File: src/rtl/traffic_phase_scheduler.sv
// traffic_phase_scheduler
// Shares right-of-way between the highway, the side-lane sensor and the
// pedestrian button. The phase timings are min/max green, yellow, all-red
// clearance and walk. When the lane and the pedestrian are both waiting,
// they are served in round-robin order.
// Optional feature macro: EMERG_PREEMPT_EN. It adds the emerg_req port and
// the preempt behaviour.
module traffic_phase_scheduler #(
    parameter int CNT_W     = 8,
    parameter int MIN_GREEN = 20,
    parameter int MAX_GREEN = 60,
    parameter int YELLOW_T  = 5,
    parameter int ALL_RED_T = 2,
    parameter int WALK_T    = 10
) (
    input  logic       clk,
    input  logic       rst,
    input  logic       sensor,
    input  logic       ped_req,
`ifdef EMERG_PREEMPT_EN
    input  logic       emerg_req,
`endif
    output logic [1:0] highway_signal,
    output logic [1:0] lane_signal,
    output logic       walk,
    output logic       ped_ack,
    output logic [2:0] phase
);

    typedef enum logic [2:0] {
        HW_GREEN    = 3'd0,
        HW_YELLOW   = 3'd1,
        CLEAR       = 3'd2,
        LANE_GREEN  = 3'd3,
        LANE_YELLOW = 3'd4,
        PED_WALK    = 3'd5
    } state_t;

    localparam logic [1:0] SIG_RED    = 2'b00;
    localparam logic [1:0] SIG_YELLOW = 2'b01;
    localparam logic [1:0] SIG_GREEN  = 2'b10;

    // Last-cycle timer values. A state of length T exits when the timer reads T-1.
    localparam logic [CNT_W-1:0] MIN_LAST  = CNT_W'(MIN_GREEN - 1);
    localparam logic [CNT_W-1:0] MAX_LAST  = CNT_W'(MAX_GREEN - 1);
    localparam logic [CNT_W-1:0] YEL_LAST  = CNT_W'(YELLOW_T - 1);
    localparam logic [CNT_W-1:0] AR_LAST   = CNT_W'(ALL_RED_T - 1);
    localparam logic [CNT_W-1:0] WALK_LAST = CNT_W'(WALK_T - 1);
    localparam logic [CNT_W-1:0] TIMER_MAX = {CNT_W{1'b1}};

    state_t           state_reg, state_next;
    state_t           clear_dst_reg, clear_dst_next;
    logic [CNT_W-1:0] timer_reg, timer_next;
    logic             lane_pend_reg, lane_pend_next;
    logic             ped_pend_reg, ped_pend_next;
    logic             rr_reg, rr_next;
    logic             ped_ack_reg, ped_ack_next;
    logic             emerg;
    logic             state_change;
    logic             enter_lane;
    logic             enter_ped;

`ifdef EMERG_PREEMPT_EN
    assign emerg = emerg_req;
`else
    assign emerg = 1'b0;
`endif

    // State, timer, pending flags, round-robin pointer and ack pulse registers
    always_ff @(posedge clk or negedge rst) begin
        if (!rst) begin
            state_reg     <= HW_GREEN;
            clear_dst_reg <= HW_GREEN;
            timer_reg     <= '0;
            lane_pend_reg <= 1'b0;
            ped_pend_reg  <= 1'b0;
            rr_reg        <= 1'b0;
            ped_ack_reg   <= 1'b0;
        end else begin
            state_reg     <= state_next;
            clear_dst_reg <= clear_dst_next;
            timer_reg     <= timer_next;
            lane_pend_reg <= lane_pend_next;
            ped_pend_reg  <= ped_pend_next;
            rr_reg        <= rr_next;
            ped_ack_reg   <= ped_ack_next;
        end
    end

    // Next-state logic and the clearance destination chosen on the way into CLEAR
    always_comb begin
        state_next     = state_reg;
        clear_dst_next = clear_dst_reg;
        case (state_reg)
            HW_GREEN: begin
                // The highway has no maximum green, so it holds until a side request arrives.
                if (!emerg && (timer_reg >= MIN_LAST) && (lane_pend_reg || ped_pend_reg))
                    state_next = HW_YELLOW;
            end
            HW_YELLOW: begin
                if (timer_reg == YEL_LAST) begin
                    state_next = CLEAR;
                    if (lane_pend_reg && ped_pend_reg)
                        clear_dst_next = rr_reg ? PED_WALK : LANE_GREEN;
                    else if (lane_pend_reg)
                        clear_dst_next = LANE_GREEN;
                    else if (ped_pend_reg)
                        clear_dst_next = PED_WALK;
                    else
                        clear_dst_next = HW_GREEN;
                end
            end
            CLEAR: begin
                // A preempt redirects a pending side phase back to the highway.
                if (timer_reg == AR_LAST)
                    state_next = emerg ? HW_GREEN : clear_dst_reg;
            end
            LANE_GREEN: begin
                if (emerg || ((timer_reg >= MIN_LAST) && (!sensor || (timer_reg == MAX_LAST))))
                    state_next = LANE_YELLOW;
            end
            LANE_YELLOW: begin
                if (timer_reg == YEL_LAST) begin
                    state_next     = CLEAR;
                    clear_dst_next = HW_GREEN;
                end
            end
            PED_WALK: begin
                if (emerg || (timer_reg == WALK_LAST)) begin
                    state_next     = CLEAR;
                    clear_dst_next = HW_GREEN;
                end
            end
            default: begin
                state_next     = HW_GREEN;
                clear_dst_next = HW_GREEN;
            end
        endcase
    end

    // Timer, request latching and grant bookkeeping
    always_comb begin
        state_change = (state_next != state_reg);
        enter_lane   = state_change && (state_next == LANE_GREEN);
        enter_ped    = state_change && (state_next == PED_WALK);

        if (state_change)
            timer_next = '0;
        else if (timer_reg == TIMER_MAX)
            timer_next = timer_reg;
        else
            timer_next = timer_reg + 1'b1;

        // When a grant is entered, the pending flag clears, even if the request is still present in that cycle.
        lane_pend_next = lane_pend_reg;
        if (enter_lane)
            lane_pend_next = 1'b0;
        else if (sensor && (state_reg != LANE_GREEN))
            lane_pend_next = 1'b1;

        ped_pend_next = ped_pend_reg;
        if (enter_ped)
            ped_pend_next = 1'b0;
        else if (ped_req && (state_reg != PED_WALK))
            ped_pend_next = 1'b1;

        rr_next = rr_reg;
        if (enter_lane)
            rr_next = 1'b1;
        else if (enter_ped)
            rr_next = 1'b0;

        ped_ack_next = enter_ped;
    end

    // Moore decode of the signal heads from the current state
    always_comb begin
        highway_signal = SIG_RED;
        lane_signal    = SIG_RED;
        walk           = 1'b0;
        case (state_reg)
            HW_GREEN:    highway_signal = SIG_GREEN;
            HW_YELLOW:   highway_signal = SIG_YELLOW;
            LANE_GREEN:  lane_signal    = SIG_GREEN;
            LANE_YELLOW: lane_signal    = SIG_YELLOW;
            PED_WALK:    walk           = 1'b1;
            default:     ;
        endcase
    end

    assign ped_ack = ped_ack_reg;
    assign phase   = state_reg;

endmodule

File: config.mk
export PLATFORM = ihp-sg13g2
export DESIGN_NAME = traffic_phase_scheduler
export DESIGN_NICKNAME = d
export VERILOG_FILES = /design/src/rtl/traffic_phase_scheduler.sv
export SDC_FILE = /design/constraint.sdc
export NUM_CORES = 1
export LEC_CHECK = 0
export BUFFER_PORTS_ARGS = -buffer_cell sg13g2_buf_2
export CAP_MARGIN = 20
export CORE_AREA = 20 20 83 86
export DETAILED_ROUTE_END_ITERATION = 8
export DIE_AREA = 0 0 103 106
export PLACE_DENSITY = 0.74
export RECOVER_POWER = 100
export SETUP_SLACK_MARGIN = 0.3
export SYNTH_ARGS = -nofsm -noshare
export SYNTH_HDL_FRONTEND = slang
export SYNTH_SLANG_ARGS = --single-unit
File: constraint.sdc
create_clock -name clk -period 2.79 [get_ports clk]
set_input_delay 0 -clock clk [delete_from_list [all_inputs] [get_ports clk]]
set_output_delay 0 -clock clk [all_outputs]
set_load 0.05 [all_outputs]
---- After elaboration in Yosys (flattened, before gate mapping) ----
Cells that the tools add are included.
operators by class
  $add $sub $neg .......................... 1
  $lt $le $gt $ge ......................... 1
  equal/unequal tests ..................... 19
  multiplexer cells ....................... 25
  bitwise operators ....................... 1
  reductions and logical operators ........ 17
operator list
  cell                                                                   number
  3-bit two-way mux                                                      12
  8-bit two-way mux                                                      2
  3-bit one-hot mux with 5 select lines                                  1
  3-bit one-hot mux with 4 select lines                                  1
  3-bit by 2-bit == test with 1-bit output, second input constant        3
  3-bit == test, second input constant                                   3
  8-bit by 1-bit adder with 8-bit output, second input constant          1
  8-bit by 1-bit == test with 1-bit output, second input constant        1
  8-bit by 3-bit == test with 1-bit output, second input constant        1
  8-bit by 4-bit == test with 1-bit output, second input constant        1
  8-bit by 6-bit == test with 1-bit output, second input constant        1
  8-bit == test, second input constant                                   1
  8-bit by 5-bit >= comparator with 1-bit output, second input constant  1
  2-bit != test, second input constant                                   4
  2-bit one-hot mux with 2 select lines                                  2
  1-bit logical AND                                                      7
  1-bit two-way mux                                                      7
  2-bit nonzero test                                                     3
  4-bit AND reduction                                                    1
  3-bit by 1-bit == test with 1-bit output, second input constant        1
  3-bit logical NOT                                                      1
  3-bit by 2-bit != test with 1-bit output, second input constant        1
  3-bit != test                                                          1
  3-bit != test, second input constant                                   1
  other kinds (5)                                                        6
storage, ports and cells
  register bits after elaboration ......... 18
  input port bits ......................... 4
  output and inout bits ................... 9
  word-level logic and storage cells ...... 71

---- Logic depth before layout (Yosys ltp) ----
Gate-level depths: netlist of run 1.
  word-level depth ........................ 9
  mapped depth ............................ 8
  gate-level depth less buffers ........... 7

---- Least setup slack after synthesis of run 1 ----
No wires, ideal clock.
  path type ............................... reg2reg
  from .................................... reg state_reg[2] (netlist: phase[2])
  to ...................................... reg timer_reg[1]
  setup time .............................. 120 ps
  arrival time ............................ 1,551 ps
  data required time ...................... 2,670 ps
  path slack .............................. 1,118 ps
  cell stages (with the launch flop) ...... 9
  path buffers ............................ 2
  clock period less this slack ............ 1,672 ps
  cell sequence ........................... dfrbpq_1 buf_1 nor3_1 o21ai_1 a21oi_1 a221oi_1 o21ai_1 buf_4 nor3_2
between the ends
  word-level cells in the longest chain between the ends .. 5
  elaborated cells on any way between the ends .. 16
  those cells by class .................... eq/ne: 7; mux: 7; reduce/logical: 2
ends and longest elaborated chain
  element                                                                    RTL line  RTL
  start, declared                                                            51        state_t state_reg, state_next;
  start signal, assigned                                                     80        state_reg <= state_next;
  3-bit == test or 3-bit by 1-bit == test with 1-bit output (tied branches)  94        case (state_reg)
  2-bit OR reduction (no line)                                               -
  3-bit one-hot mux with 5 select lines                                      94
  3-bit != test *                                                            143       state_change = (state_next != state_reg);
  2-bit != test (no line) or 8-bit two-way mux (tied branches)               -
  end signal, assigned                                                       82        timer_reg <= timer_next;
  end, declared                                                              53        logic [CNT_W-1:0] timer_reg, timer_next;
Every way passes the cells marked *; elsewhere a longest branch is shown, timed or not.
A chain may end at the register's enable or synchronous reset.

---- Worst setup path after layout of run 1 ----
  from .................................... reg timer_reg[5]
  to ...................................... reg timer_reg[1]
between the ends
  word-level cells in the longest chain between the ends .. 7
  elaborated cells on any way between the ends .. 18
  those cells by class .................... order compare: 1; eq/ne: 7; mux: 7; reduce/logical: 3
ends and longest elaborated chain
  element
  branches (longest 7 deep; another with 8-bit by 5-bit >= comparator with 1-bit output)
Several ways; the timed one is not identified.

==> results of run 1 <==
-- through the flow --
stage,hold slack (ns),cells,utilization,power (mW)
finish,0.02796,162,0.5788,0.4402
CTS,0.001792,161,0.5822,0.4424
detailed placement,0.1920,153,0.5630,0.3522
global placement,0.1885,153,0.5630,0.3519
global route,0.02689,162,0.5788,0.4532
floorplan,0.09701,138,-,0.3471
-- how the worst min path moves through the flow --
stage                                   to  slack, ns  cells past startpoint
after global routing         lane_pend_reg       0.03                      3
after global placement            phase[1]       0.19                      1
after detailed placement          phase[1]       0.19                      1
final                        lane_pend_reg       0.03                      3
after CTS                     ped_pend_reg      0.002                      3
after floorplan           clear_dst_reg[0]        0.1                      0
-- worst max-delay path, cell delays in order (launching register included) --
cell and delay, ns:
dfrbpq_1 0.22, nor3_1 0.35, nand4_1 0.22, o21ai_1 0.13
a21oi_1 0.08, o21ai_1 0.37, nor3_2 0.12
-- power by group through the flow --
| stage | logic (mW) | clock network (mW) | registers, mW |
|---|---|---|---|
| after global placement | 0.00675 | 0 | 0.345 |
| after floorplan | 0.00173 | 0 | 0.345 |
| after detailed placement | 0.00700 | 0 | 0.345 |
| after CTS | 0.00787 | 0.0947 | 0.340 |
| after global routing | 0.00939 | 0.105 | 0.339 |
| final | 0.00841 | 0.0918 | 0.340 |
-- final cells by class --
type                       count  area share
multi-input combinational    103      0.4568
sequential                    18      0.4037
timing repair buffer          23     0.08638
inverter                      11     0.02741
clock buffer                   5     0.02076
clock inverter                 2    0.004983
-- kinds of logic (layout without fill, tap and decap cells) --
kind of cell           after synthesis  after routing  share of synthesized area
multiplexers                         1              1                   0.008842
AO/OA/AOI/OAI                       32             32                     0.1556
flip-flops                          18             18                     0.4297
AND/OR/NAND/NOR                     65             65                     0.2918
buffers and inverters               17             41                    0.07869
XOR/XNOR                             5              5                    0.03537
-- synth_stat cells, drive strengths merged, types with 4 or more instances --
master	n	area, um^2
inv	11	59.88
buf	6	101.6
and2	7	63.50
dfrbpq	18	881.8
nor3	5	59.88
nor2	17	127.0
nand4	4	43.55
nand2	10	72.58
nor2b	6	54.43
nand3	6	54.43
a21o	4	50.80
o21ai	12	108.9
a21oi	12	108.9
-- metal layers --
metal   vias to the layer above  part of all wire  GRT usage
Metal5                        -                 0          0
Metal4                        0             0.034          0
Metal1                      531                 -          -
Metal3                       26              0.46    0.08394
Metal2                      475              0.50     0.1218
==> results.sh, run 1 <==
export IMPL_setup_viol=0
export IMPL_cts_made_buffers=5
export IMPL_grt_pass1_vias=1050
export IMPL_drt_iter0_drc=48
export IMPL_p_leak_nw=105.1
export IMPL_cts_tree="built"
export IMPL_dieArea_um2=10920
export IMPL_cp_startpoint="timer_reg[5]"
export IMPL_die_w_um=103
export IMPL_antennaDiodeCount=0
export IMPL_ys_flop_type="dfrbpq_1"
export IMPL_cts_htree_levels=2
export IMPL_power_density_nw_per_um2=201.5
export IMPL_fin_nets=166
export IMPL_start_util=0.5437
export IMPL_clk_latency_ns=0.18
export IMPL_routed_via_density=6.370
export IMPL_layout_common_cells="buf_1 (19), dfrbpq_1 (18), nor2_1 (17)"
export IMPL_status="complete, no violations"
export IMPL_start_kind="flop"
export IMPL_critPathArrivalTime_ns=1.68
export IMPL_die_height_um=106
export IMPL_p_switching_mw=0.05920
export IMPL_cts_repair_resized=0
export IMPL_grt_max_degree=9
export IMPL_placed_area_um2=2125
export IMPL_clkPwrFrac=0.209
export IMPL_pre_cts_ws_ns=1.143
export IMPL_final_seq_area_um2=881.8
export IMPL_hp_class="input pin to flop"
export IMPL_worstPathMaxFanout=8
export IMPL_yosysSeqAreaShare=0.4297
export IMPL_portBuffers=12
export IMPL_fin_setup_tns_ns=0
export IMPL_power_frac_comb=0.019
export IMPL_endpoint="timer_reg[1]"
export IMPL_p_int_mw=0.3809
export IMPL_mostFrequentLayoutCell="buf_1"
export IMPL_ant_nets=0
export IMPL_fin_area_um2=2185
export IMPL_rr_endpoint="timer_reg[1]"
export IMPL_hp_start="sensor"
export IMPL_drtPass1Iterations=4
export IMPL_crit_type="flop to flop"
export IMPL_peakVddDrop_uv=1299
export IMPL_fin_ws_ns=1.167
export IMPL_hold_violations=0
export IMPL_route_metal3_wl_um=1658
export IMPL_multi_input_area_um2=997.9
export IMPL_largest_reg_flops=8
export IMPL_seq_power_share=0.772
export IMPL_antenna_found_initial=0
export IMPL_finalWirelength_um=3579
export IMPL_wl_metal4_um=121
export IMPL_ys_warn_count=1
export IMPL_cts_root_buf="buf_2"
export IMPL_period_share=0.5818
export IMPL_rrSetupSlack_ns=1.17
export IMPL_drcViolationCount=0
export IMPL_post_cts_setup_buffers=0
export IMPL_max_freq_mhz=616.0
export IMPL_ys_seq_elements=18
export IMPL_area_growth_pct=6.455
export IMPL_vias=1032
export IMPL_end_kind="flop"
export IMPL_p_sw_frac=0.1345
export IMPL_clock_sinks=18
export IMPL_syn_nets=142
export IMPL_cts_clk_slew_worst_paths_ns=0.05
export IMPL_n_tap_cell=0
export IMPL_skew_ns=0.002805
export IMPL_ys_types=30
export IMPL_synthesis_area_um2=2052
export IMPL_post_dp_hpwl_um=2828
export IMPL_wl_per_cell_um=22.09
export IMPL_grt_first_pass_wirelength_um=6033
export IMPL_drv_fanout=0
export IMPL_reg2reg_depth=6
export IMPL_rsz0062_at_grt="no"
export IMPL_pin_count=13
export IMPL_maxSlewViolCount=0
export IMPL_globalplace_congestion=0.4919
export IMPL_grt_overflow_total=0
export IMPL_track_usage=0.05009
export IMPL_clockBufferDepth=2
export IMPL_fp_row_count=16
export IMPL_slew_headroom=0.8316
export IMPL_r2r_start="timer_reg[5]"
export IMPL_syn_inst=138
export IMPL_wl_metal2_um=1799
export IMPL_maxCapViolations=0
export IMPL_tightest_slew_ns=0.4222
export IMPL_fin_crit_ns=1.623
export IMPL_cts_hold_buf=1
export IMPL_critical_path_required_ns=2.84
export IMPL_avgSynthCellArea_um2=14.87
export IMPL_core_area_um2=3774
export IMPL_fillers=230
export IMPL_post_route_cells_drive_above_1_share=0.05556
(Power assumes the default switching activity.)
==> run 2, diff against run 1 <==
--- a/config.mk
+++ b/config.mk
@@ -7,10 +7,10 @@
 export LEC_CHECK = 0
 export BUFFER_PORTS_ARGS = -buffer_cell sg13g2_buf_2
 export CAP_MARGIN = 20
-export CORE_AREA = 20 20 83 86
+export CORE_MARGIN = 20
+export CORE_UTILIZATION = 52
 export DETAILED_ROUTE_END_ITERATION = 8
-export DIE_AREA = 0 0 103 106
-export PLACE_DENSITY = 0.74
+export PLACE_DENSITY = 0.76
 export RECOVER_POWER = 100
 export SETUP_SLACK_MARGIN = 0.3
 export SYNTH_ARGS = -nofsm -noshare
==> constraint.sdc (replaced) <==
create_clock -name clk -period 1.4 [get_ports clk]
set_input_delay 0 -clock clk [delete_from_list [all_inputs] [get_ports clk]]
set_output_delay 0 -clock clk [all_outputs]
set_load 0.05 [all_outputs]
==> run 2 against run 1 <==
Against the previous run: core utilization up 13 points; non-clock buffer count rose by 29; die area down 3.2%; clock power increased by 120%; global-route usage is 0.88 points higher; clock skew grew 0.0094 ns; highest routed layer is now Metal5.
==> results.sh, run 2 (synthesized netlist as in run 1, its figures left out) <==
export IMPL_wl_per_cell_um=23.70
export IMPL_rsz0062_at_grt="yes"
export IMPL_fin_setup_tns_ns=0
export IMPL_hold_path_end="lane_pend_reg"
export IMPL_antennaDiodeCount=0
export IMPL_vias=1240
export IMPL_whs_path_depth=3
export IMPL_multi_input_area_um2=1051
export IMPL_drtPass1Iterations=5
export IMPL_setup_viol=0
export IMPL_ant_nets=0
export IMPL_total_power_mw=0.8983
export IMPL_grt_first_pass_wirelength_um=7063
export IMPL_antenna_found_initial=0
export IMPL_status="complete, no violations"
export IMPL_cts_root_buf="buf_2"
export IMPL_end_kind="flop"
export IMPL_cts_clk_slew_worst_paths_ns=0.07
export IMPL_maxSlewViolCount=0
export IMPL_wl_metal4_um=495
export IMPL_grt_max_degree=9
export IMPL_rr_endpoint="rr_reg"
export IMPL_fin_nets=195
export IMPL_max_freq_mhz=766.7
export IMPL_area_growth_pct=22.72
export IMPL_hp_class="input pin to flop"
export IMPL_grt_pass1_vias=1177
export IMPL_p_leak_nw=80.72
export IMPL_crit_type="flop to flop"
export IMPL_routed_via_density=6.458
export IMPL_tightest_slew_ns=0.2329
export IMPL_core_area_um2=3538
export IMPL_pin_count=13
export IMPL_hold_violations=0
export IMPL_critical_path_required_ns=1.48
export IMPL_skew_ns=0.01220
export IMPL_finalWirelength_um=4550
export IMPL_power_density_nw_per_um2=356.7
export IMPL_fin_area_um2=2518
export IMPL_mostFrequentLayoutCell="buf_1"
export IMPL_n_tap_cell=0
export IMPL_reg2reg_depth=8
export IMPL_route_metal3_wl_um=1902
export IMPL_clk_latency_ns=0.19
export IMPL_clock_sinks=18
export IMPL_portBuffers=12
export IMPL_die_height_um=102.8
export IMPL_start_kind="flop"
export IMPL_grt_overflow_total=0
export IMPL_final_util=0.7118
export IMPL_final_seq_area_um2=899.9
export IMPL_fin_ws_ns=0.09567
export IMPL_fp_row_count=15
export IMPL_peakVddDrop_uv=3746
export IMPL_track_usage=0.05893
export IMPL_drt_iter0_drc=127
export IMPL_pre_cts_ws_ns=0.02123
export IMPL_post_route_cells_drive_above_1_share=0.2188
export IMPL_die_w_um=102.8
export IMPL_drcViolationCount=0
export IMPL_placed_area_um2=2146
export IMPL_cts_tree="built"
export IMPL_globalplace_congestion=0.4781
export IMPL_drv_fanout=0
export IMPL_largest_reg_flops=8
export IMPL_cts_made_buffers=5
export IMPL_period_share=0.9317
export IMPL_rrSetupSlack_ns=0.1
export IMPL_post_dp_hpwl_um=2829
export IMPL_maxCapViolations=0
export IMPL_critPathArrivalTime_ns=1.38
export IMPL_hp_start="sensor"
export IMPL_fin_crit_ns=1.304
export IMPL_cts_htree_levels=2
export IMPL_wl_metal2_um=2123
export IMPL_clockBufferDepth=2
export IMPL_layout_common_cells="buf_1 (40), nor2_1 (13), buf_2 (13)"
export IMPL_fillers=161
export IMPL_r2r_start="timer_reg[6]"
export IMPL_slew_headroom=0.9071
export IMPL_dieArea_um2=10570
export IMPL_start_util=0.5800
export IMPL_worstPathMaxFanout=5
## run 2: cell types whose count changed in the layout (fill, tap and decap cells not counted), sizes merged
cell | previous run | this run
buf | 26 | 56
## run 2: how the worst max path moves through the flow
stage / start / to / slack, ns
2_1_floorplan: phase[0] / ped_ack / 0.14
3_3_place_gp: timer_reg[5] / timer_reg[1] / 0.05
3_5_place_dp: timer_reg[2] / timer_reg[6] / 0.02
4_1_cts: timer_reg[2] / rr_reg / 0.18
5_1_grt: timer_reg[6] / lane_pend_reg / 0.05
6_report: timer_reg[6] / rr_reg / 0.1
## run 2: what timing repair did
item	in CTS	in global routing
endpoints found under the hold margin	3	0
cloned	0	0
endpoints found under the setup margin	19	20
setup buffers	21	7
pin swaps	21	12
hold buffers	2	0
gates resized for setup	25	6
## run 2: worst max-delay path, stage by stage, from the launching register on
cell      delay (ns)
dfrbpq_2        0.20
nor3_2          0.17
nand4_1         0.21
buf_1           0.12
o21ai_1         0.12
a21oi_2         0.05
nor2_1          0.15
inv_2           0.06
a21o_1          0.11
## run 2: layout make-up
class / instances / share of cell area
timing repair buffer: 52 / 0.1751
clock buffer: 6 / 0.02089
clock inverter: 2 / 0.004323
multi-input combinational: 103 / 0.4171
inverter: 11 / 0.02522
sequential: 18 / 0.3573
## run 2: report_power, final
part           internal, mW  switching, mW  total [mW]
clock                0.0834          0.117       0.200
combinational       0.00796         0.0108      0.0188
sequential            0.679       0.000528       0.679
total                 0.770          0.128       0.898
## run 2: layer usage
metal | part of all wire | vias to the layer above | track usage
Metal1 | - | 593 | -
Metal2 | 0.47 | 551 | 0.1455
Metal3 | 0.42 | 92 | 0.09534
Metal4 | 0.11 | 4 | 0.001364
Metal5 | 0.0064 | - | 0
## run 2: per-stage QoR
stage               hold WS, ns  instances
floorplan               0.09701        138
global placement         0.1848        154
detailed placement       0.1894        154
CTS                     0.02284        185
global route            0.08015        192
finish                  0.07060        192
